The PDK used here is IHP SG13G2 with a modified .lib file: the timing, capacitance and power values were changed, while the .lef, .gds and wire RC files are unchanged. All results below are for the modified .lib, and differ from what the original PDK gives.

## config.mk

```make
export PLATFORM = ihp-sg13g2
export DESIGN_NAME = sid_mix_seq_flat
export DESIGN_NICKNAME = d
export VERILOG_FILES = /design/src/rtl/sid_mix_seq_if.sv /design/src/rtl/sid_mix_seq.sv /design/src/flat_wrapper.sv
export SDC_FILE = /design/constraint.sdc
export NUM_CORES = 1
export LEC_CHECK = 0
export BUFFER_PORTS_ARGS = -buffer_cell sg13g2_buf_2
export CAP_MARGIN = 5
export CORE_MARGIN = 35
export CORE_UTILIZATION = 45
export CTS_BUF_LIST = sg13g2_buf_8 sg13g2_buf_16
export CTS_CLUSTER_DIAMETER = 200
export DETAILED_ROUTE_END_ITERATION = 8
export GPL_TIMING_DRIVEN = 1
export LIB_FILES = /design/modified/sg13g2_stdcell_typ_1p20V_25C.lib
export PLACE_DENSITY = 0.7
export SYNTH_ARGS = -nofsm -noshare
export SYNTH_HDL_FRONTEND = slang
export SYNTH_SLANG_ARGS = --single-unit
```

## constraint.sdc

```tcl
create_clock -name CLK -period 5 [get_ports CLK]
set_input_delay 1 -clock CLK [delete_from_list [all_inputs] [get_ports CLK]]
set_output_delay 1 -clock CLK [all_outputs]
set_load 0.01 [all_outputs]
```

## src/rtl/sid_mix_seq_if.sv

```systemverilog
// Register write bus and sample output bus of the SID mixer.
// master = register host / sample consumer, slave = mixer.
interface sid_mix_seq_if #(
  parameter int OUT_W = 16
);
  logic                    WR;
  logic [4:0]              ADDR;
  logic [7:0]              DATA;
  logic signed [OUT_W-1:0] PRE_FILTER;
  logic signed [OUT_W-1:0] OUTPUT;
  logic                    OUT_VALID;
  logic                    OVERRUN;

  modport master (
    output WR, ADDR, DATA,
    input  PRE_FILTER, OUTPUT, OUT_VALID, OVERRUN
  );

  modport slave (
    input  WR, ADDR, DATA,
    output PRE_FILTER, OUTPUT, OUT_VALID, OVERRUN
  );
endinterface

```

## src/rtl/sid_mix_seq.sv

```systemverilog
// Time-multiplexed SID output mixer: one multiplier stepped over the voices per CLKen frame.
// CLKen to OUT_VALID is NUM_VOICES+4 cycles; CLKen outside IDLE is dropped and flagged in OVERRUN.
module sid_mix_seq #(
  parameter int NUM_VOICES = 3,
  parameter int VOICE_W    = 12,
  parameter int ENV_W      = 8,
  parameter int OUT_W      = 16,
  parameter int HEADROOM   = 3
) (
  input  logic                             CLK,
  input  logic                             RSTn,
  input  logic                             CLKen,
  input  logic [NUM_VOICES*VOICE_W-1:0]    VOICE_IN,
  input  logic [NUM_VOICES*ENV_W-1:0]      ENV_IN,
  input  logic signed [OUT_W-1:0]          FILT_LP,
  input  logic signed [OUT_W-1:0]          FILT_BP,
  input  logic signed [OUT_W-1:0]          FILT_HP,
  sid_mix_seq_if.slave                     bus
);

  localparam int ACC_W  = OUT_W + 3;
  localparam int PROD_W = VOICE_W + ENV_W + 1;
  localparam int PW     = (PROD_W > ACC_W) ? PROD_W : ACC_W;
  localparam int SHR    = VOICE_W + ENV_W - OUT_W + HEADROOM;

  typedef enum logic [2:0] {IDLE, MUL, SUM, CLIP, VOL} state_t;
  state_t state, state_nxt;

  logic [3:0] route_r, route_s;
  logic [2:0] mode_r, mode_s;
  logic [3:0] vol_r, vol_s;
  logic       off3_r, off3_s;

  logic [NUM_VOICES*VOICE_W-1:0] voice_q;
  logic [NUM_VOICES*ENV_W-1:0]   env_q;
  logic [2:0]                    idx;
  logic [1:0]                    pipe_idx;
  logic                          pipe_vld;
  logic signed [ACC_W-1:0]       pipe_amp;
  logic signed [ACC_W-1:0]       filt_acc, byp_acc, post_q;
  logic signed [OUT_W-1:0]       clip_q, pre_q, out_q;
  logic                          out_vld, overrun;

  // Pad the voice array to four entries so the index width stays fixed.
  logic [VOICE_W-1:0] v_arr [4];
  logic [ENV_W-1:0]   e_arr [4];
  for (genvar g = 0; g < 4; g++) begin : g_unpack
    if (g < NUM_VOICES) begin : g_used
      assign v_arr[g] = voice_q[g*VOICE_W +: VOICE_W];
      assign e_arr[g] = env_q[g*ENV_W +: ENV_W];
    end else begin : g_pad
      assign v_arr[g] = '0;
      assign e_arr[g] = '0;
    end
  end

  logic [VOICE_W-1:0]      v_cur;
  logic signed [PW-1:0]    s_ext, e_ext, prod;
  logic signed [ACC_W-1:0] amp, post_c;
  logic                    skip_byp;
  logic signed [OUT_W+4:0] vol_prod;

  assign v_cur = v_arr[idx[1:0]];
  assign s_ext = {{(PW-VOICE_W){~v_cur[VOICE_W-1]}}, ~v_cur[VOICE_W-1], v_cur[VOICE_W-2:0]};
  assign e_ext = {{(PW-ENV_W){1'b0}}, e_arr[idx[1:0]]};
  assign prod  = s_ext * e_ext;
  assign amp   = ACC_W'(prod >>> SHR);

  assign skip_byp = off3_s && (pipe_idx == 2'd2) && !route_s[2];

  assign post_c = byp_acc
                + (mode_s[0] ? ACC_W'(FILT_LP) : ACC_W'(0))
                + (mode_s[1] ? ACC_W'(FILT_BP) : ACC_W'(0))
                + (mode_s[2] ? ACC_W'(FILT_HP) : ACC_W'(0));

  assign vol_prod = clip_q * $signed({1'b0, vol_s});

  function automatic logic signed [OUT_W-1:0] sat(input logic signed [ACC_W-1:0] x);
    if ((&x[ACC_W-1:OUT_W-1]) || !(|x[ACC_W-1:OUT_W-1]))
      sat = x[OUT_W-1:0];
    else if (x[ACC_W-1])
      sat = {1'b1, {(OUT_W-1){1'b0}}};
    else
      sat = {1'b0, {(OUT_W-1){1'b1}}};
  endfunction

  always_comb begin
    state_nxt = state;
    case (state)
      IDLE:    if (CLKen) state_nxt = MUL;
      MUL:     if (idx == 3'(NUM_VOICES) && pipe_vld) state_nxt = SUM;
      SUM:     state_nxt = CLIP;
      CLIP:    state_nxt = VOL;
      VOL:     state_nxt = IDLE;
      default: state_nxt = IDLE;
    endcase
  end

  always_ff @(posedge CLK) begin
    if (!RSTn) state <= IDLE;
    else       state <= state_nxt;
  end

  always_ff @(posedge CLK) begin
    if (!RSTn) begin
      route_r  <= '0;
      mode_r   <= '0;
      vol_r    <= 4'hF;
      off3_r   <= 1'b0;
      route_s  <= '0;
      mode_s   <= '0;
      vol_s    <= 4'hF;
      off3_s   <= 1'b0;
      voice_q  <= '0;
      env_q    <= '0;
      idx      <= '0;
      pipe_idx <= '0;
      pipe_vld <= 1'b0;
      pipe_amp <= '0;
      filt_acc <= '0;
      byp_acc  <= '0;
      post_q   <= '0;
      clip_q   <= '0;
      pre_q    <= '0;
      out_q    <= '0;
      out_vld  <= 1'b0;
      overrun  <= 1'b0;
    end else begin
      if (bus.WR) begin
        case (bus.ADDR)
          5'h17: route_r <= 4'(bus.DATA[NUM_VOICES-1:0]);
          5'h18: begin
            off3_r <= bus.DATA[7];
            mode_r <= bus.DATA[6:4];
            vol_r  <= bus.DATA[3:0];
          end
          default: ;
        endcase
      end

      if (CLKen && state != IDLE) overrun <= 1'b1;
      out_vld <= (state == VOL);

      case (state)
        IDLE: if (CLKen) begin
          // Shadows take the pre-write values when WR coincides with CLKen.
          voice_q  <= VOICE_IN;
          env_q    <= ENV_IN;
          route_s  <= route_r;
          mode_s   <= mode_r;
          vol_s    <= vol_r;
          off3_s   <= off3_r;
          filt_acc <= '0;
          byp_acc  <= '0;
          idx      <= '0;
          pipe_vld <= 1'b0;
        end
        MUL: begin
          if (idx != 3'(NUM_VOICES)) begin
            pipe_amp <= amp;
            pipe_idx <= idx[1:0];
            pipe_vld <= 1'b1;
            idx      <= idx + 3'd1;
          end else begin
            pipe_vld <= 1'b0;
          end
          if (pipe_vld) begin
            if (route_s[pipe_idx]) filt_acc <= filt_acc + pipe_amp;
            else if (!skip_byp)    byp_acc  <= byp_acc + pipe_amp;
          end
        end
        SUM: begin
          pre_q  <= sat(filt_acc);
          post_q <= post_c;
        end
        CLIP: clip_q <= sat(post_q);
        VOL:  out_q  <= OUT_W'(vol_prod >>> 4);
        default: ;
      endcase
    end
  end

  assign bus.PRE_FILTER = pre_q;
  assign bus.OUTPUT     = out_q;
  assign bus.OUT_VALID  = out_vld;
  assign bus.OVERRUN    = overrun;

endmodule

```

## src/flat_wrapper.sv

```systemverilog
// flat-port wrapper written by rule: the top's interface ports become plain ports
module sid_mix_seq_flat 
#(
  parameter int NUM_VOICES = 3,
  parameter int VOICE_W    = 12,
  parameter int ENV_W      = 8,
  parameter int OUT_W      = 16,
  parameter int HEADROOM   = 3
)
  (CLK, RSTn, CLKen, VOICE_IN, ENV_IN, FILT_LP, FILT_BP, FILT_HP, bus_WR, bus_ADDR, bus_DATA, bus_PRE_FILTER, bus_OUTPUT, bus_OUT_VALID, bus_OVERRUN);
  sid_mix_seq_if #(.OUT_W(OUT_W)) bus_i ();
  input  logic CLK;
  input  logic RSTn;
  input  logic CLKen;
  input  logic [NUM_VOICES*VOICE_W-1:0] VOICE_IN;
  input  logic [NUM_VOICES*ENV_W-1:0] ENV_IN;
  input  logic signed [OUT_W-1:0] FILT_LP;
  input  logic signed [OUT_W-1:0] FILT_BP;
  input  logic signed [OUT_W-1:0] FILT_HP;
  input wire logic [$bits(bus_i.WR)-1:0] bus_WR;
  input wire logic [$bits(bus_i.ADDR)-1:0] bus_ADDR;
  input wire logic [$bits(bus_i.DATA)-1:0] bus_DATA;
  output wire logic [$bits(bus_i.PRE_FILTER)-1:0] bus_PRE_FILTER;
  output wire logic [$bits(bus_i.OUTPUT)-1:0] bus_OUTPUT;
  output wire logic [$bits(bus_i.OUT_VALID)-1:0] bus_OUT_VALID;
  output wire logic [$bits(bus_i.OVERRUN)-1:0] bus_OVERRUN;
  assign bus_i.WR = bus_WR;
  assign bus_i.ADDR = bus_ADDR;
  assign bus_i.DATA = bus_DATA;
  assign bus_PRE_FILTER = bus_i.PRE_FILTER;
  assign bus_OUTPUT = bus_i.OUTPUT;
  assign bus_OUT_VALID = bus_i.OUT_VALID;
  assign bus_OVERRUN = bus_i.OVERRUN;
  sid_mix_seq #(.NUM_VOICES(NUM_VOICES), .VOICE_W(VOICE_W), .ENV_W(ENV_W), .OUT_W(OUT_W), .HEADROOM(HEADROOM)) u_core (.CLK(CLK), .RSTn(RSTn), .CLKen(CLKen), .VOICE_IN(VOICE_IN), .ENV_IN(ENV_IN), .FILT_LP(FILT_LP), .FILT_BP(FILT_BP), .FILT_HP(FILT_HP), .bus(bus_i));
endmodule
```

## ihp-sg13g2_excerpts/config.mk

```make
# Some lines of ihp-sg13g2/config.mk
# A value set with ?= is a default, which the design's own settings replace.
export DONT_USE_CELLS += \
sg13g2_lgcp_1 \
sg13g2_sighold \
sg13g2_slgcp_1 \
sg13g2_dfrbp_2
export IO_PLACER_V ?= Metal2
export IO_PLACER_H ?= Metal3
export CORE_MARGIN ?= 17.5
export PLACE_DENSITY ?= 0.65
export MIN_ROUTING_LAYER    ?= Metal2
export MAX_ROUTING_LAYER    ?= Metal5
```

## ihp-sg13g2_excerpts/tech.lef

```lef
# Some lines of ihp-sg13g2/lef/sg13g2_tech.lef
LAYER Metal1
  TYPE ROUTING ;
  DIRECTION HORIZONTAL ;
  PITCH 0.42 ;
  WIDTH 0.16 ;
END Metal1
LAYER Metal2
  TYPE ROUTING ;
  DIRECTION VERTICAL ;
  PITCH 0.48 ;
  WIDTH 0.20 ;
END Metal2
LAYER Metal3
  TYPE ROUTING ;
  DIRECTION HORIZONTAL ;
  PITCH 0.42 ;
  WIDTH 0.20 ;
END Metal3
LAYER Metal4
  TYPE ROUTING ;
  DIRECTION VERTICAL ;
  PITCH 0.48 ;
  WIDTH 0.20 ;
END Metal4
LAYER Metal5
  TYPE ROUTING ;
  DIRECTION HORIZONTAL ;
  PITCH 0.42 ;
  WIDTH 0.20 ;
END Metal5
# Some lines of ihp-sg13g2/lef/sg13g2_stdcell.lef
SITE CoreSite
  CLASS CORE ;
  SIZE 0.48 BY 3.78 ;
END CoreSite
```

## ihp-sg13g2_excerpts/setRC.tcl

```tcl
# Some lines of ihp-sg13g2/setRC.tcl
# kohm/um and pF/um, for estimates until the routed wires are extracted.
set_layer_rc -layer Metal2 -resistance 2.53519E-03 -capacitance 1.69121E-04
set_layer_rc -layer Metal3 -resistance 1.54329E-03 -capacitance 1.82832E-04
set_layer_rc -layer Metal4 -resistance 6.31424E-04 -capacitance 1.66454E-04
set_layer_rc -layer Metal5 -resistance 6.84051E-04 -capacitance 8.57431E-05
set_wire_rc -signal -resistance 2.07259E-03 -capacitance 1.73072E-04
set_wire_rc -clock -resistance 2.48603E-03 -capacitance 1.44812E-04
```

## ihp-sg13g2_excerpts/modified/cells.lib

```liberty
/* modified .lib: these are not the original PDK's values */
/* An excerpt, not the whole library; the values are the modified ones that the flow read. Cells:
   for some kinds of gate, the type with the most total area after synthesis (run 1). Some cells of
   the worst setup path after layout (run 1) are included. Some of that path's arcs have their delay
   table, with only the index points near the path's slews and loads. Where several tables fit an
   arc's edges, the slowest sets its delay; tables that set no delay on this path are left out. The
   other tables are samples, cut to their first index points. Everything else is left out. */
/* /design/modified/sg13g2_stdcell_typ_1p20V_25C.lib (modified) */
library (sg13g2_stdcell_typ_1p20V_25C) {
  delay_model : table_lookup;
  capacitive_load_unit (1,pf);
  leakage_power_unit : "1pW";
  time_unit : "1ns";
  voltage_unit : "1V";
  input_threshold_pct_fall : 50;
  input_threshold_pct_rise : 50;
  nom_voltage : 1.2;
  output_threshold_pct_fall : 50;
  output_threshold_pct_rise : 50;
  slew_lower_threshold_pct_fall : 20;
  slew_lower_threshold_pct_rise : 20;
  slew_upper_threshold_pct_fall : 80;
  slew_upper_threshold_pct_rise : 80;
  power_lut_template (POWER_7x7ds1) {
    variable_1 : input_transition_time;
    variable_2 : total_output_net_capacitance;
  }
  lu_table_template (TIMING_DELAY_7x7ds1) {
    variable_1 : input_net_transition;
    variable_2 : total_output_net_capacitance;
  }
  power_lut_template (passive_POWER_7x1ds1) {
    variable_1 : input_transition_time;
  }
  cell (sg13g2_a21oi_1) {
    area : 9.072;
    cell_leakage_power : 85.8578;
    pin (Y) {
      direction : "output";
      function : "!((A1*A2)+B1)";
      max_capacitance : 0.3;
    }
    pin (A1) {
      direction : "input";
      capacitance : 0.00349615;
      rise_capacitance : 0.00346367;
      fall_capacitance : 0.00352863;
    }
    pin (A2) {
      direction : "input";
      capacitance : 0.00353741;
      rise_capacitance : 0.00359115;
      fall_capacitance : 0.00348367;
    }
    pin (B1) {
      direction : "input";
      capacitance : 0.00333882;
      rise_capacitance : 0.00342061;
      fall_capacitance : 0.00325704;
    }
  }
  cell (sg13g2_a221oi_1) {
    area : 14.5152;
    pin (Y) {
      direction : "output";
      function : "!((A1*A2)+(B1*B2)+C1)";
      max_capacitance : 0.3;
      timing () {
        related_pin : "A1";
        timing_sense : negative_unate;
        timing_type : combinational;
        when : "(A2 * B1 * !B2 * !C1)";
        cell_rise (TIMING_DELAY_7x7ds1) {
          index_1 ("0.0966, 0.174, 0.3294");
          index_2 ("0.001, 0.0234");
          values ( \
            "0.151353, 0.378336", \
            "0.173388, 0.404043", \
            "0.205026, 0.450186" \
          );
        }
      }
    }
    pin (A1) {
      direction : "input";
      capacitance : 0.0034412;
      rise_capacitance : 0.00341185;
      fall_capacitance : 0.00347055;
    }
    pin (A2) {
      direction : "input";
      capacitance : 0.00348287;
      rise_capacitance : 0.00353888;
      fall_capacitance : 0.00342686;
    }
    pin (B1) {
      direction : "input";
      capacitance : 0.00339245;
      rise_capacitance : 0.0033828;
      fall_capacitance : 0.00340211;
    }
    pin (B2) {
      direction : "input";
      capacitance : 0.00350388;
      rise_capacitance : 0.00357889;
      fall_capacitance : 0.00342889;
    }
    pin (C1) {
      direction : "input";
      capacitance : 0.00331284;
      rise_capacitance : 0.00340271;
      fall_capacitance : 0.00322298;
    }
  }
  cell (sg13g2_and2_1) {
    area : 9.072;
    cell_leakage_power : 103.208;
    pin (X) {
      direction : "output";
      function : "(A*B)";
      max_capacitance : 0.3;
      timing () {
        related_pin : "A";
        timing_sense : positive_unate;
        timing_type : combinational;
        cell_rise (TIMING_DELAY_7x7ds1) {
          index_1 ("0.0186, 0.0966");
          index_2 ("0.001, 0.0234, 0.039");
          values ( \
            "0.0437563, 0.0891541, 0.117998", \
            "0.0650016, 0.111042, 0.139836" \
          );
        }
      }
    }
    pin (A) {
      direction : "input";
      capacitance : 0.0032799;
      rise_capacitance : 0.00328224;
      fall_capacitance : 0.00327755;
    }
    pin (B) {
      direction : "input";
      capacitance : 0.00327159;
      rise_capacitance : 0.00334045;
      fall_capacitance : 0.00320273;
    }
  }
  cell (sg13g2_buf_1) {
    area : 7.2576;
    cell_leakage_power : 98.1821;
    pin (X) {
      direction : "output";
      function : "A";
      max_capacitance : 0.3;
      timing () {
        related_pin : "A";
        timing_sense : positive_unate;
        timing_type : combinational;
        cell_rise (TIMING_DELAY_7x7ds1) {
          index_1 ("0.0966, 0.174, 0.3294, 0.6408");
          index_2 ("0.001, 0.0234, 0.039, 0.0648, 0.108");
          values ( \
            "0.0962502, 0.173104, 0.223735, 0.30704, 0.446628", \
            "0.120394, 0.198104, 0.248638, 0.332084, 0.471484", \
            "0.154173, 0.235137, 0.285576, 0.368645, 0.507882", \
            "0.199585, 0.288849, 0.338856, 0.421819, 0.560539" \
          );
        }
      }
    }
    pin (A) {
      direction : "input";
      capacitance : 0.00251236;
      rise_capacitance : 0.00254493;
      fall_capacitance : 0.0024798;
    }
  }
  cell (sg13g2_dfrbpq_1) {
    area : 48.9888;
    cell_leakage_power : 311.415;
    pin (Q) {
      direction : "output";
      function : "IQ";
      max_capacitance : 0.3;
      timing () {
        related_pin : "CLK";
        timing_sense : non_unate;
        timing_type : rising_edge;
        cell_rise (TIMING_DELAY_7x7ds1) {
          index_1 ("0.0186, 0.0966, 0.174");
          index_2 ("0.0234, 0.039, 0.0648");
          values ( \
            "0.15952, 0.190708, 0.242454", \
            "0.186985, 0.218256, 0.269745", \
            "0.20538, 0.236643, 0.288124" \
          );
        }
      }
    }
    pin (CLK) {
      direction : "input";
      capacitance : 0.00318513;
      rise_capacitance : 0.00341475;
      fall_capacitance : 0.00291724;
      internal_power () {
        rise_power (passive_POWER_7x1ds1) {
          index_1 ("0.0186, 0.0966, 0.174");
          values ( \
            "0.0129248, 0.0124728, 0.0125037" \
          );
        }
      }
    }
    pin (D) {
      direction : "input";
      capacitance : 0.00163256;
      rise_capacitance : 0.00162096;
      fall_capacitance : 0.00164418;
    }
    pin (RESET_B) {
      direction : "input";
      capacitance : 0.00584966;
      rise_capacitance : 0.00586108;
      fall_capacitance : 0.00584014;
    }
    ff (IQ,IQN) {
      clear : "RESET_B'";
      clocked_on : "CLK";
      next_state : "D";
    }
  }
  cell (sg13g2_inv_1) {
    area : 5.4432;
    cell_leakage_power : 45.9923;
    pin (Y) {
      direction : "output";
      function : "!(A)";
      max_capacitance : 0.3;
      timing () {
        related_pin : "A";
        timing_sense : negative_unate;
        timing_type : combinational;
        cell_rise (TIMING_DELAY_7x7ds1) {
          index_1 ("0.0186, 0.0966");
          index_2 ("0.001, 0.0234");
          values ( \
            "0.0162461, 0.0670686", \
            "0.0314684, 0.100629" \
          );
        }
      }
    }
    pin (A) {
      direction : "input";
      capacitance : 0.00395708;
      rise_capacitance : 0.0040285;
      fall_capacitance : 0.00388568;
    }
  }
  cell (sg13g2_mux2_1) {
    area : 18.144;
    cell_leakage_power : 197.071;
    pin (X) {
      direction : "output";
      function : "(!S*A0)+(S*A1)";
      max_capacitance : 0.3;
      timing () {
        related_pin : "S";
        timing_sense : positive_unate;
        timing_type : combinational;
        when : "(!A0 * A1)";
        cell_rise (TIMING_DELAY_7x7ds1) {
          index_1 ("0.174, 0.3294, 0.6408");
          index_2 ("0.001, 0.0234");
          values ( \
            "0.157222, 0.238845", \
            "0.197011, 0.281421", \
            "0.252987, 0.344042" \
          );
        }
      }
    }
    pin (A0) {
      direction : "input";
      capacitance : 0.00347569;
      rise_capacitance : 0.00352876;
      fall_capacitance : 0.0034226;
    }
    pin (A1) {
      direction : "input";
      capacitance : 0.00360576;
      rise_capacitance : 0.00365862;
      fall_capacitance : 0.0035529;
    }
    pin (S) {
      direction : "input";
      capacitance : 0.00631289;
      rise_capacitance : 0.00637074;
      fall_capacitance : 0.00625504;
    }
  }
  cell (sg13g2_nand2_1) {
    area : 7.2576;
    cell_leakage_power : 47.9349;
    pin (Y) {
      direction : "output";
      function : "!(A*B)";
      max_capacitance : 0.3;
      internal_power () {
        related_pin : "B";
        rise_power (POWER_7x7ds1) {
          index_1 ("0.0186, 0.0966");
          index_2 ("0.001, 0.0234");
          values ( \
            "0.00149616, 0.00160932", \
            "0.00137915, 0.00150491" \
          );
        }
      }
    }
    pin (A) {
      direction : "input";
      capacitance : 0.00357855;
      rise_capacitance : 0.00363027;
      fall_capacitance : 0.00352683;
    }
    pin (B) {
      direction : "input";
      capacitance : 0.00369287;
      rise_capacitance : 0.00383908;
      fall_capacitance : 0.00354665;
    }
  }
  cell (sg13g2_nand4_1) {
    area : 10.8864;
    pin (Y) {
      direction : "output";
      function : "!(A*B*C*D)";
      max_capacitance : 0.3;
      timing () {
        related_pin : "C";
        timing_sense : negative_unate;
        timing_type : combinational;
        cell_rise (TIMING_DELAY_7x7ds1) {
          index_1 ("0.0966, 0.174, 0.3294");
          index_2 ("0.001, 0.0234");
          values ( \
            "0.0614555, 0.134512", \
            "0.0786697, 0.168501", \
            "0.101658, 0.222442" \
          );
        }
      }
    }
    pin (A) {
      direction : "input";
      capacitance : 0.00356008;
      rise_capacitance : 0.00359906;
      fall_capacitance : 0.00352108;
    }
    pin (B) {
      direction : "input";
      capacitance : 0.00373282;
      rise_capacitance : 0.00385266;
      fall_capacitance : 0.00361298;
    }
    pin (C) {
      direction : "input";
      capacitance : 0.00375605;
      rise_capacitance : 0.00389164;
      fall_capacitance : 0.00362045;
    }
    pin (D) {
      direction : "input";
      capacitance : 0.00371918;
      rise_capacitance : 0.00387037;
      fall_capacitance : 0.003568;
    }
  }
  cell (sg13g2_nor2_1) {
    area : 7.2576;
    cell_leakage_power : 63.0219;
    pin (Y) {
      direction : "output";
      function : "!(A+B)";
      max_capacitance : 0.3;
    }
    pin (A) {
      direction : "input";
      capacitance : 0.00395288;
      rise_capacitance : 0.00391583;
      fall_capacitance : 0.00398993;
    }
    pin (B) {
      direction : "input";
      capacitance : 0.00379478;
      rise_capacitance : 0.0038906;
      fall_capacitance : 0.00369894;
    }
  }
  cell (sg13g2_nor3_2) {
    area : 16.3296;
    pin (Y) {
      direction : "output";
      function : "!(A+B+C)";
      max_capacitance : 0.6;
      timing () {
        related_pin : "B";
        timing_sense : negative_unate;
        timing_type : combinational;
        cell_fall (TIMING_DELAY_7x7ds1) {
          index_1 ("0.174, 0.3294");
          index_2 ("0.001, 0.0468");
          values ( \
            "0.0531153, 0.126123", \
            "0.0687908, 0.1683" \
          );
        }
      }
    }
    pin (A) {
      direction : "input";
      capacitance : 0.0074876;
      rise_capacitance : 0.00740208;
      fall_capacitance : 0.00757311;
    }
    pin (B) {
      direction : "input";
      capacitance : 0.00747734;
      rise_capacitance : 0.0074752;
      fall_capacitance : 0.00747947;
    }
    pin (C) {
      direction : "input";
      capacitance : 0.0072434;
      rise_capacitance : 0.00746609;
      fall_capacitance : 0.0070207;
    }
  }
  cell (sg13g2_o21ai_1) {
    area : 9.072;
    cell_leakage_power : 112.71;
    pin (Y) {
      direction : "output";
      function : "!((A1+A2)*B1)";
      max_capacitance : 0.3;
      timing () {
        related_pin : "A1";
        timing_sense : negative_unate;
        timing_type : combinational;
        cell_rise (TIMING_DELAY_7x7ds1) {
          index_1 ("0.0186, 0.0966");
          index_2 ("0.001, 0.0234");
          values ( \
            "0.0481259, 0.161011", \
            "0.0686508, 0.184343" \
          );
        }
      }
    }
    pin (A1) {
      direction : "input";
      capacitance : 0.00411329;
      rise_capacitance : 0.0042263;
      fall_capacitance : 0.00400028;
    }
    pin (A2) {
      direction : "input";
      capacitance : 0.00407553;
      rise_capacitance : 0.0043036;
      fall_capacitance : 0.00384747;
    }
    pin (B1) {
      direction : "input";
      capacitance : 0.00391575;
      rise_capacitance : 0.00402554;
      fall_capacitance : 0.00380596;
    }
  }
  cell (sg13g2_or2_1) {
    area : 9.072;
    cell_leakage_power : 66.6391;
    pin (X) {
      direction : "output";
      function : "(A+B)";
      max_capacitance : 0.3;
    }
    pin (A) {
      direction : "input";
      capacitance : 0.00343156;
      rise_capacitance : 0.00341843;
      fall_capacitance : 0.00344468;
    }
    pin (B) {
      direction : "input";
      capacitance : 0.003193;
      rise_capacitance : 0.00326505;
      fall_capacitance : 0.00312093;
    }
  }
  cell (sg13g2_or4_1) {
    area : 14.5152;
    pin (X) {
      direction : "output";
      function : "(A+B+C+D)";
      max_capacitance : 0.3;
      timing () {
        related_pin : "B";
        timing_sense : positive_unate;
        timing_type : combinational;
        cell_fall (TIMING_DELAY_7x7ds1) {
          index_1 ("0.0186, 0.0966");
          index_2 ("0.001, 0.0234");
          values ( \
            "0.172259, 0.254845", \
            "0.197458, 0.280194" \
          );
        }
      }
    }
    pin (A) {
      direction : "input";
      capacitance : 0.00359711;
      rise_capacitance : 0.00361542;
      fall_capacitance : 0.00357881;
    }
    pin (B) {
      direction : "input";
      capacitance : 0.00347104;
      rise_capacitance : 0.00351983;
      fall_capacitance : 0.00342226;
    }
    pin (C) {
      direction : "input";
      capacitance : 0.0034255;
      rise_capacitance : 0.00349636;
      fall_capacitance : 0.00335465;
    }
    pin (D) {
      direction : "input";
      capacitance : 0.00331138;
      rise_capacitance : 0.00345633;
      fall_capacitance : 0.00316643;
    }
  }
  cell (sg13g2_tiehi) {
    area : 7.2576;
    cell_leakage_power : 60.9694;
    pin (L_HI) {
      direction : "output";
      function : "1";
    }
  }
  cell (sg13g2_xnor2_1) {
    area : 14.5152;
    cell_leakage_power : 103.227;
    pin (Y) {
      direction : "output";
      function : "!(A^B)";
      max_capacitance : 0.3;
      timing () {
        related_pin : "B";
        timing_sense : non_unate;
        timing_type : combinational;
        cell_rise (TIMING_DELAY_7x7ds1) {
          index_1 ("0.0966, 0.174");
          index_2 ("0.001, 0.0234, 0.039");
          values ( \
            "0.0641232, 0.18379, 0.260556", \
            "0.079209, 0.212922, 0.290512" \
          );
        }
      }
      internal_power () {
        related_pin : "B";
        rise_power (POWER_7x7ds1) {
          index_1 ("0.0186, 0.0966, 0.174");
          index_2 ("0.001, 0.0234, 0.039");
          values ( \
            "0.00715919, 0.00712944, 0.00696702", \
            "0.00685572, 0.00699761, 0.00696313", \
            "0.00686075, 0.00701015, 0.00696066" \
          );
        }
      }
    }
    pin (A) {
      direction : "input";
      capacitance : 0.00573423;
      rise_capacitance : 0.00576808;
      fall_capacitance : 0.00570037;
    }
    pin (B) {
      direction : "input";
      capacitance : 0.00519008;
      rise_capacitance : 0.0052118;
      fall_capacitance : 0.00516835;
    }
  }
}
```

Results with the modified .lib:
; Yosys cells after proc, flatten, opt, wreduce, memory -nomap -nowiden
; Index checks and enable logic that the tools add are counted.
[word_totals]
register_bits = 212
memories = 0
ram_bits = 0
romBits = 0
latchBits = 0
output_inout_bits = 34
[op_classes]
n_eq_ne = 16
div_mod_pow = 0
bitwise_logic = 2
n_lt_le_gt_ge = 2
reduce_logical = 25
mux = 32
multipliers = 2
n_addsub = 6
shift = 0
[ops]
columns = operator, n
row1 = two-way mux 19 bit, 9
row2 = case mux 19 bit (2 select lines), 2
row3 = two-way mux 16 bit, 4
row4 = adder 19 bit, 3
row5 = adder 19 x 14 -> 19 bit, 2
row6 = binary-select mux 12 bit (select 2 bit), 1
row7 = two-way mux 12 bit, 2
row8 = multiplier 12 x 9 -> 21 bit, 1
row9 = multiplier 16 x 5 -> 20 bit, 1
row10 = binary-select mux 8 bit (select 2 bit), 1
row11 = two-way mux 8 bit, 2
row12 = two-way mux 3 bit, 4
row13 = case mux 3 bit (4 select lines), 1
row14 = AND reduction 2 bit, 6
row15 = AND reduction 4 bit, 3
row16 = equality test 5 bit (second input constant), 2
row17 = equality test 3 x 2 -> 1 bit (second input constant), 3
row18 = != test 2 x 1 -> 1 bit (second input constant), 4
row19 = OR reduction 4 bit, 2
row20 = != test 2 bit (second input constant), 3
row21 = case mux 3 bit (2 select lines), 1
row22 = AND reduction 5 bit, 1
row23 = logical AND 1 bit, 4
row24 = adder 3 x 1 -> 3 bit (second input constant), 1
row25 = 17 further kinds, 22

; Depth between registers and ports, before layout
; Gate-level depths: netlist (run 1).
[logic_depth]
ltp_word = 7
depth_mapped = 31
mapped_depth_nobuf = 22

; Worst setup path after synthesis (run 1)
; Ideal clock, no wire load.
[synth_timing]
kind = input to register
from = input port FILT_LP[2]
to = register u_core.post_q[18]
n_path_buf = 3
path_slack_ns = 1.204
cell_stages = 25
arrival_ns = 3.702
setup_ns = 0.094
cell_sequence = nand2_1 > xor2_1 > xnor2_1 > xnor2_1 > inv_1 > a221oi_1 > buf_2 > a21oi_1 > nor4_1 > o21ai_1 > buf_1 > a221oi_1 > o21ai_1 > and4_1 > buf_1 > a21oi_2 > o21ai_1 > a22oi_1 > o21ai_1 > a221oi_1 > nor3_1 > o21ai_1 > xnor2_1 > nand2_1 > a21oi_1
[synth_between]
elab_chain_len = 4
[synth_lines]
columns = item, line
row1 = from (decl), flat_wrapper.sv:17  ; input logic signed [OUT_W-1:0] FILT_LP;
row2 = two-way mux 19 bit, sid_mix_seq.sv:72  ; + (mode_s[0] ? ACC_W'(FILT_LP) : ACC_W'(0))
row3 = adder 19 bit, sid_mix_seq.sv:72
row4 = adder 19 bit, sid_mix_seq.sv:73  ; + (mode_s[1] ? ACC_W'(FILT_BP) : ACC_W'(0))
row5 = adder 19 bit, sid_mix_seq.sv:74  ; + (mode_s[2] ? ACC_W'(FILT_HP) : ACC_W'(0));
row6 = to (signal assigned), sid_mix_seq.sv:174  ; post_q <= post_c;
row7 = to (decl), sid_mix_seq.sv:40  ; logic signed [ACC_W-1:0] filt_acc, byp_acc, post_q;
; No other way between the ends.
; A chain may end at the register's enable or synchronous reset.

; Worst setup path in the final report (run 1)
[layout_timing]
from = register u_core.idx[0]
to = register u_core.pipe_amp[11]
[layout_between]
elab_chain_len = 6
[layout_lines]
columns = item, line
row1 = from (decl), sid_mix_seq.sv:36  ; logic [2:0] idx;
row2 = from (signal assigned), sid_mix_seq.sv:163  ; idx <= idx + 3'd1;
row3 = NOT 2 -> 3 bit (implied by the code), "sid_mix_seq.sv:63, sid_mix_seq.sv:65"
row4 = binary-select mux 12 bit (select 2 bit), sid_mix_seq.sv:63  ; assign v_cur = v_arr[idx[1:0]];
row5 = two-way mux 12 bit (implied by the code) (2 in series), sid_mix_seq.sv:63
row6 = NOT 1 bit, sid_mix_seq.sv:64  ; assign s_ext = {{(PW-VOICE_W){~v_cur[VOICE_W-1]}}, ~v_cur[VOICE_W-1], v_cur[VOICE_W-2:0]};
row7 = multiplier 12 x 9 -> 21 bit, sid_mix_seq.sv:66  ; assign prod = s_ext * e_ext;
row8 = to (signal assigned), sid_mix_seq.sv:160  ; pipe_amp <= amp;
row9 = to (decl), sid_mix_seq.sv:39  ; logic signed [ACC_W-1:0] pipe_amp;
; Several ways; a longest one is shown, not always the timed one. The select of a mux whose other input is x is not followed.

; Use of the excerpt's cells after synthesis (run 1)
[synth_cell_usage]
columns = cell, n, area_um2
row1 = dfrbpq_1, 211, 10336.6
row2 = xnor2_1, 228, 3309.5
row3 = nand2_1, 433, 3142.5
row4 = o21ai_1, 285, 2585.5
row5 = nor2_1, 296, 2148.2
row6 = a21oi_1, 235, 2131.9
row7 = mux2_1, 116, 2104.7
row8 = buf_1, 197, 1429.7
row9 = and2_1, 155, 1406.2
row10 = a221oi_1, 54, 783.8
row11 = nand4_1, 49, 533.4
row12 = inv_1, 75, 408.2
row13 = or2_1, 39, 353.8
row14 = nor3_2, 5, 81.6
row15 = or4_1, 4, 58.1
row16 = tiehi, 1, 7.3
row17 = other types (23), 622, 7212.7
row18 = total, 3005, 38033.9

; Cell delays on the worst setup path of the routed design (run 1)
; Extracted parasitics: loads include the wires, and delays are computed at the effective capacitance, not at the whole load.
[layout_launch]
kind = register to register
launch_clock_arrival_ns = 0.3218
[layout_arcs]
columns = cell, pins, edge_in_out, input_wire_delay_ns, input_transition_ns, fanout, output_load_pF, arc_delay_ns
row1 = dfrbpq_1, CLK -> Q, rise -> rise, 0.0000, 0.0305, 8, 0.0451, 0.2066
row2 = buf_1, A -> X, rise -> rise, 0.0007, 0.1350, 7, 0.0564, 0.2915
row3 = mux2_1, S -> X, rise -> rise, 0.0006, 0.2713, 2, 0.0122, 0.2239
row4 = mux2_1, A0 -> X, rise -> rise, 0.0001, 0.0750, 8, 0.0479, 0.2769
row5 = buf_1, A -> X, rise -> rise, 0.0009, 0.2311, 8, 0.0383, 0.2596
row6 = nand4_1, A -> Y, rise -> fall, 0.0005, 0.1878, 1, 0.0082, 0.1609
row7 = a21oi_2, A2 -> Y, fall -> rise, 0.0001, 0.1354, 3, 0.0270, 0.1894
row8 = xnor2_1, B -> Y, rise -> rise, 0.0007, 0.1582, 2, 0.0121, 0.1411
row9 = xnor2_1, B -> Y, rise -> rise, 0.0001, 0.1203, 5, 0.0250, 0.2003
row10 = nand3_1, A -> Y, rise -> fall, 0.0004, 0.2049, 3, 0.0156, 0.1929
row11 = a221oi_1, A1 -> Y, fall -> rise, 0.0002, 0.1647, 1, 0.0086, 0.2489
row12 = nor3_2, B -> Y, rise -> fall, 0.0001, 0.2015, 3, 0.0149, 0.0794
row13 = nand3_1, C -> Y, fall -> rise, 0.0002, 0.0534, 4, 0.0241, 0.1113
row14 = nand3b_1, B -> Y, rise -> fall, 0.0003, 0.1248, 7, 0.0354, 0.2938
row15 = nand4_1, C -> Y, fall -> rise, 0.0006, 0.2960, 2, 0.0121, 0.1530
row16 = nand4_1, C -> Y, rise -> fall, 0.0001, 0.1125, 1, 0.0074, 0.1528
row17 = nand2_2, A -> Y, fall -> rise, 0.0000, 0.1270, 7, 0.0442, 0.1290
row18 = a21oi_2, B1 -> Y, rise -> fall, 0.0011, 0.1149, 1, 0.0047, 0.0548
row19 = or4_1, B -> X, fall -> fall, 0.0000, 0.0474, 2, 0.0126, 0.2241
row20 = nor3_2, B -> Y, fall -> rise, 0.0001, 0.0682, 6, 0.0317, 0.1708
row21 = nor3_1, A -> Y, rise -> fall, 0.0006, 0.1765, 1, 0.0088, 0.0838
row22 = nor4_2, A -> Y, fall -> rise, 0.0001, 0.0580, 2, 0.0125, 0.1506
row23 = a21oi_2, A1 -> Y, rise -> fall, 0.0001, 0.1264, 1, 0.0080, 0.0991
row24 = nor3_2, B -> Y, fall -> rise, 0.0000, 0.0665, 1, 0.0087, 0.0893
row25 = nor3_2, C -> Y, rise -> fall, 0.0001, 0.0774, 1, 0.0033, 0.0325
[layout_path_end]
arrival_ns = 4.5460
required_ns = 5.2284
path_slack_ns = 0.6824

Results with the modified .lib:
==> results of run 1 <==
==> flip-flops by register name, indices dropped and copies added (netlist names) <==
name,flops
u_core.vol_s,4
u_core.bus.OUTPUT,16
u_core.voice_q,36
u_core.off3_r,1
u_core.vol_r,4
u_core.pipe_idx,2
u_core.idx,3
u_core.pipe_vld,1
u_core.bus.OVERRUN,1
u_core.clip_q,16
u_core.post_q,19
u_core.filt_acc,19
u_core.byp_acc,19
u_core.env_q,24
u_core.bus.OUT_VALID,1
u_core.bus.PRE_FILTER,16
u_core.pipe_amp,13
u_core.route_r,3
u_core.state,3
u_core.route_s,3
u_core.mode_s,3
u_core.off3_s,1
u_core.mode_r,3
==> cells in the mapped netlist (16+ instances only) <==
library cell / n / share of area (%)
buf_4: 22 / 0.84
a21oi_1: 235 / 5.6
a221oi_1: 54 / 2.1
buf_8: 18 / 1.1
nand2_1: 433 / 8.3
inv_1: 75 / 1.1
a22oi_1: 83 / 2.4
xor2_1: 71 / 2.7
buf_2: 50 / 1.2
buf_1: 197 / 3.8
or3_1: 22 / 0.73
and2_1: 155 / 3.7
nand4_1: 49 / 1.4
xnor2_1: 228 / 8.7
a21o_1: 63 / 2.1
nand3_1: 58 / 1.4
and3_1: 16 / 0.53
nor2b_1: 54 / 1.3
nor2_1: 296 / 5.6
mux2_1: 116 / 5.5
or2_1: 39 / 0.93
nor3_1: 71 / 1.7
dfrbpq_1: 211 / 27
nand2b_1: 43 / 1.0
o21ai_1: 285 / 6.8
==> routing by layer <==
metal | vias to the layer above | share of wire, %
Metal1 | 10700 | -
Metal2 | 8968 | 52
Metal3 | 462 | 45
Metal4 | 5 | 3.4
Metal5 | - | 0.085
==> cell type report <==
| class | count | area [um2] |
|---|---|---|
| multi-input combinational | 2427 | 24600 |
| timing repair buffer | 342 | 2770 |
| tie | 211 | 1530 |
| clock buffer | 33 | 1500 |
| inverter | 77 | 423 |
| sequential | 211 | 10300 |
| fill | 5104 | 42300 |
| clock inverter | 1 | 10.9 |
==> per-stage QoR <==
stage                     instances  setup slack (ns)
after floorplan                3215              1.20
final                          3302             0.682
after global routing           3302             0.258
after detailed placement       3268             0.680
after CTS                      3302             0.679
after global placement         3268             0.741
==> power by group through the flow <==
stage	clock network (uW)	logic [uW]	registers, uW
after floorplan	0	781	2820
after global placement	0	903	2860
after detailed placement	0	913	2860
after CTS	1240	918	2830
after global routing	1300	1030	2840
final	1220	924	2830
==> kinds of logic after synthesis <==
group	count (synthesis)	share of synthesized area, %
multiplexers	120	5.74
other	1	0.0191
AO/OA/AOI/OAI	729	19.3
buffers and inverters	366	8.26
AND/OR/NAND/NOR	1279	28.1
XOR/XNOR	299	11.4
flip-flops	211	27.2
==> critical path: cells and delay by family, from the launching register on <==
kind	cells	cell delay, ns
compound gates	4	0.59
xor+xnor	2	0.34
buf+inv	2	0.55
flops	1	0.21
mux	2	0.50
simple gates	14	2.00
==> layout by cell type, fill, tap and decap left out, types with 2 or more instances in the layout <==
cell type,count
nor2b_1,54
buf_2,159
a22oi_1,83
nor4_1,12
nand3b_1,6
xnor2_1,228
inv_2,2
inv_1,75
nor3_2,5
dfrbpq_1,211
nor2_1,296
buf_1,183
or2_1,39
and3_1,16
mux2_1,116
and4_1,10
buf_16,33
a221oi_1,54
a21oi_2,9
nand2_1,433
nor2b_2,2
nand4_1,49
and2_1,155
nand2b_1,43
or3_1,22
a21oi_1,235
mux2_2,4
tiehi,211
xor2_1,71
or4_1,4
o21ai_1,285
a21o_1,63
nand2_2,2
nand3_1,58
nor3_1,71
==> worst paths after layout <==
path / start / end / slack, ns / depth (start not counted)
worst min-delay path: u_core.bus.OUTPUT[14]$_SDFFE_PN0P_ / u_core.bus.OUTPUT[14]$_SDFFE_PN0P_ / 0.22 / 2
worst max-delay path: u_core.idx[0]$_SDFFE_PN0P_ / u_core.pipe_amp[11]$_SDFFE_PN0P_ / 0.68 / 24
worst max register to register: u_core.idx[0]$_SDFFE_PN0P_ / u_core.pipe_amp[11]$_SDFFE_PN0P_ / 0.68 / 24
worst min register to register: u_core.bus.OUTPUT[14]$_SDFFE_PN0P_ / u_core.bus.OUTPUT[14]$_SDFFE_PN0P_ / 0.22 / 2
==> results.md, run 1 <==
* Metal2 global-route usage at 18.8%
* Cell Area, Placed at 39600 um2
* Pwr/cell area at 121 nW/um2
* CP Data Required Time at 5.23 ns
* Sequential share of power at 56.9%
* Total GRT Usage at 7.69%
* Max Clock Skew at 0.0162 ns
* Synthesized cell area at 38000 um2
* Synthesis Warnings at 1
* Final period utilization at 86.4%
* Switching Power at 1220 uW
* Area Overhead vs Synth at 8.11%
* Worst-path clk slew at 0.03 ns
* Global routing usage on Metal3 at 12.5%
* WHS at 0.218 ns
* Pins Over Slew Limit at 0
* Starting density of the core at 45.6%
* TritonCTS Buffers at 32
* Tapcells at 0
* Comb pwr share at 18.6%
* Fin nets at 3427
* Initial detailed-routing violation count at 1055
* Ports at 159
* Leakage Power at 2.77 uW
* Final GP Congestion at 0.518
* Final core occ at 49.3%
* Register area share after synthesis at 27.2%
* Critical Path, Cell by Cell: buf_1 -> mux2_1 -> mux2_1 -> buf_1 -> nand4_1 -> a21oi_2 -> xnor2_1 -> xnor2_1 -> nand3_1 -> a221oi_1 -> nor3_2 -> nand3_1 -> nand3b_1 -> nand4_1 -> nand4_1 -> nand2_2 -> a21oi_2 -> or4_1 -> nor3_2 -> nor3_1 -> nor4_2 -> a21oi_2 -> nor3_2 -> nor3_2
* Number of max-fanout violations in the final report at 0
* Die height at 361 um
* Pwr Total at 4980 uW
* Average wire per standard cell at 23.9 um
* Fin Setup TNS at 0 ns
* Vias in the first global route at 19800
* Clock tree buffer depth at 3
* Crit Path Max Fanout at 8
* Switching Fraction at 24.6%
* Vias/cell at 6.09
* CTS tree: built
* Final setup viols at 0
* Post-DRT Antenna Nets at 0
* Power share of the clock group at 24.5%
* CP peak stage delay at 0.29 ns
* Full die area at 130000 um2
* Upper clock frequency limit at 0.232 GHz
* First-pass GRT wire length at 125 mm
* H-tree depth at 2
* Antenna violations before repair at 0
* Via count at 20100
* Count of cell types in the netlist at 39
* Post-Syn Instances at 3005
* Number of max-cap violations at 0
* Post-cts hold buffer count at 0
* WL Metal3 at 35.2 mm
* FF+latch count, synth at 211
* Min cycle time layout at 4.32 ns
* Core area at 83400 um2
* Status: finished clean
* GR Layer Usage Metal4 at 0.0318%
* Critical path arrival at 4.55 ns
* Metal2 WL at 41.1 mm
* DP HPWL at 64.6 mm
* Clk Latency, worst-skew pair at 0.33 ns
* Slew margin rel. at 76.0%
* Cell mode on critical path: nor3_2
* Endpoints failing hold at 0
* P_int at 3750 uW
* Worst slew pin tran at 0.601 ns
* Placement row count at 76
* Total grt overflow at 0
* Share of layout cells above drive strength 1 at 6.63%
* CTS root buf: buf_16
* DRC at 0
* Routed wl Metal4 at 2.66 mm
* Postcts setup bufs at 0
* Crit Path Class: flip-flop to flip-flop
* Busiest grt layer: Metal2
* Syn_area_per_cell at 12.7 um2
* Drt first pass iters at 5
* Die Wd at 361 um
* Hold Crit Class: flip-flop to flip-flop
* Clock sink count at 211
* Kind of start point of the critical path: flip-flop
* Critical Path Slowest Stage Cell: buf_1
* Finished Cell Area at 41100 um2
* Max rail drop VDD at 7.53 mV
* IO Port Bufs at 158
* Routed wire length at 79.0 mm
* RSZ-0062 raised after global routing: false
* Post-cts resize count at 0
* Crit end category: flip-flop
* N_diodes at 0
* Most used DFF post-synth: dfrbpq_1
* Largest net degree at the start of global routing at 9
Note: power is estimated with default switching activity, not from simulation.
==> inputs of run 2 (changes only) <==
clock period = 4.5 ns   (was 5 ns; I/O delays follow)
Results with the modified .lib:
==> run 2 against run 1 <==
Final cell count increased by 0.51%; critical endpoint is now u_core.pipe_amp[8]$_SDFFE_PN0P_; register-to-register slack got worse by 0.29 ns; sequential power increased by 11%; worst setup slack got worse by 0.29 ns; hold slack improved by 0.012 ns; critical path type unchanged; routed wire length about the same; first-iteration DRC count decreased by 16%; via count decreased by 1.3%; clock power increased by 11%.
==> results.md, run 2 (synthesized netlist as in run 1, its figures left out) <==
* Reg with most FFs: u_core.voice_q
* Pins Over Slew Limit at 0
* Post-DRT Antenna Nets at 0
* Endpoints failing hold at 0
* Final period utilization at 91.2%
* Critical path arrival at 4.34 ns
* Placement row count at 76
* Register area at 10300 um2
* Final GP Congestion at 0.518
* Die height at 361 um
* Leading cell type in the layout, fill and taps excluded: nand2_1
* DRC at 0
* Number of max-fanout violations in the final report at 0
* Vias in the first global route at 19500
* Ports at 159
* Post-cts hold buffer count at 0
* Number of max-cap violations at 0
* Fin nets at 3444
* Crit Path Class: flip-flop to flip-flop
* Largest regs: u_core.voice_q: 36 flops, u_core.env_q: 24 flops
* Area Overhead vs Synth at 8.54%
* Total GRT Usage at 7.65%
* Largest net degree at the start of global routing at 9
* Core area at 83400 um2
* Pwr/cell area at 134 nW/um2
* IO Port Bufs at 158
* Starting density of the core at 45.6%
* Max rail drop VDD at 1.99 mV
* Clk Latency, worst-skew pair at 0.33 ns
* Final std cells w/o fill at 3319
* Crit Path Max Fanout at 8
* N_diodes at 0
* Hold Path Depth at 2
* CP peak stage delay at 0.27 ns
* Share of layout cells above drive strength 1 at 6.87%
* TritonCTS Buffers at 32
* Routed wire length at 78.9 mm
* First-pass GRT wire length at 124 mm
* DP HPWL at 64.3 mm
* Post-Place Cells at 3280
* Antenna violations before repair at 0
* H-tree depth at 2
* Tapcells at 0
* Die Wd at 361 um
* Multi-input logic area at 24600 um2
* Worst slew pin tran at 0.637 ns
* Via count at 19800
* CTS tree: built
* Vias/cell at 5.98
* Fillers at 5109
* Max FFs per register at 36
* Worst-path clk slew at 0.03 ns
* Clock sink count at 211
* Leakage Power at 2.76 uW
* Finished Cell Area at 41300 um2
* Kind of start point of the critical path: flip-flop
* Hold Crit Class: flip-flop to flip-flop
* Average wire per standard cell at 23.8 um
* Slew margin rel. at 74.6%
* Status: finished clean
* Min cycle time layout at 4.10 ns
* Most frequent cells in the layout: nand2_1 (433), nor2_1 (296), o21ai_1 (285)
* Drt first pass iters at 4
* Total grt overflow at 0
* Crit end category: flip-flop
* Upper clock frequency limit at 0.244 GHz
* CTS root buf: buf_16
* Full die area at 130000 um2
* Fin Setup TNS at 0 ns
* Max Clock Skew at 0.0142 ns
* Cell Area, Placed at 39700 um2
* Critical Path Slowest Stage Cell: mux2_1
* Final setup viols at 0
* RSZ-0062 raised after global routing: false
* CP Data Required Time at 4.74 ns
* Clock tree buffer depth at 3
* Initial detailed-routing violation count at 890
* Worst Reg2Reg Path Length in Cells at 26
run 2: cell types whose count changed in the layout (fill, tap and decap cells not counted), sizes merged:
| cell | before | now |
|---|---|---|
| buf | 375 | 392 |
run 2: layer usage:
| layer | track usage (%) | wire length [um] |
|---|---|---|
| Metal5 | 0 | 0 |
| Metal4 | 0 | 2020 |
| Metal3 | 12.4 | 35300 |
| Metal2 | 18.8 | 41600 |
run 2: stage by stage:
step / utilization, % / worst slack, ns / hold slack [ns] / total power, uW
after global routing: 49.5 / 0.00342 / 0.245 / 5740
final: 49.5 / 0.395 / 0.229 / 5540
after detailed placement: 47.6 / 0.354 / 0.224 / 4200
after floorplan: - / 0.804 / 0.205 / 4010
after CTS: 49.4 / 0.380 / 0.231 / 5550
after global placement: 47.6 / 0.338 / 0.211 / 4190
run 2: cell type report:
type                    instances  share of cell area, %
inverters                      77                   1.02
multi-input cells            2427                   59.5
repair buffers                359                   7.11
clock inverters                 1                 0.0264
clock buffers                  33                   3.63
flip-flops and latches        211                   25.0
tie cells                     211                   3.71
run 2: worst max-delay path, delay by kind of cell, from the launching register on:
family	cells	cell delay (ns)
compound gates	4	0.71
xor+xnor	2	0.28
buf+inv	4	0.76
flops	1	0.18
mux	2	0.41
simple gates	14	1.65
run 2: worst paths after layout:
check | slack (ns) | end | from
worst min-delay path | 0.23 | u_core.bus.OVERRUN$_SDFFE_PN0P_ | u_core.bus.OVERRUN$_SDFFE_PN0P_
worst max-delay path | 0.40 | u_core.pipe_amp[8]$_SDFFE_PN0P_ | u_core.idx[0]$_SDFFE_PN0P_
worst min register to register | 0.23 | u_core.bus.OVERRUN$_SDFFE_PN0P_ | u_core.bus.OVERRUN$_SDFFE_PN0P_
worst max register to register | 0.40 | u_core.pipe_amp[8]$_SDFFE_PN0P_ | u_core.idx[0]$_SDFFE_PN0P_
run 2: report_power, final:
group          total, uW  internal [uW]  switching (uW)
sequential          3140           3090            58.0
combinational       1040            369             667
clock               1360            716             639
run 2: what timing repair did:
item	in CTS	in global routing
setup buffers	0	5
endpoints found under the setup margin	0	2
gates resized for setup	0	4
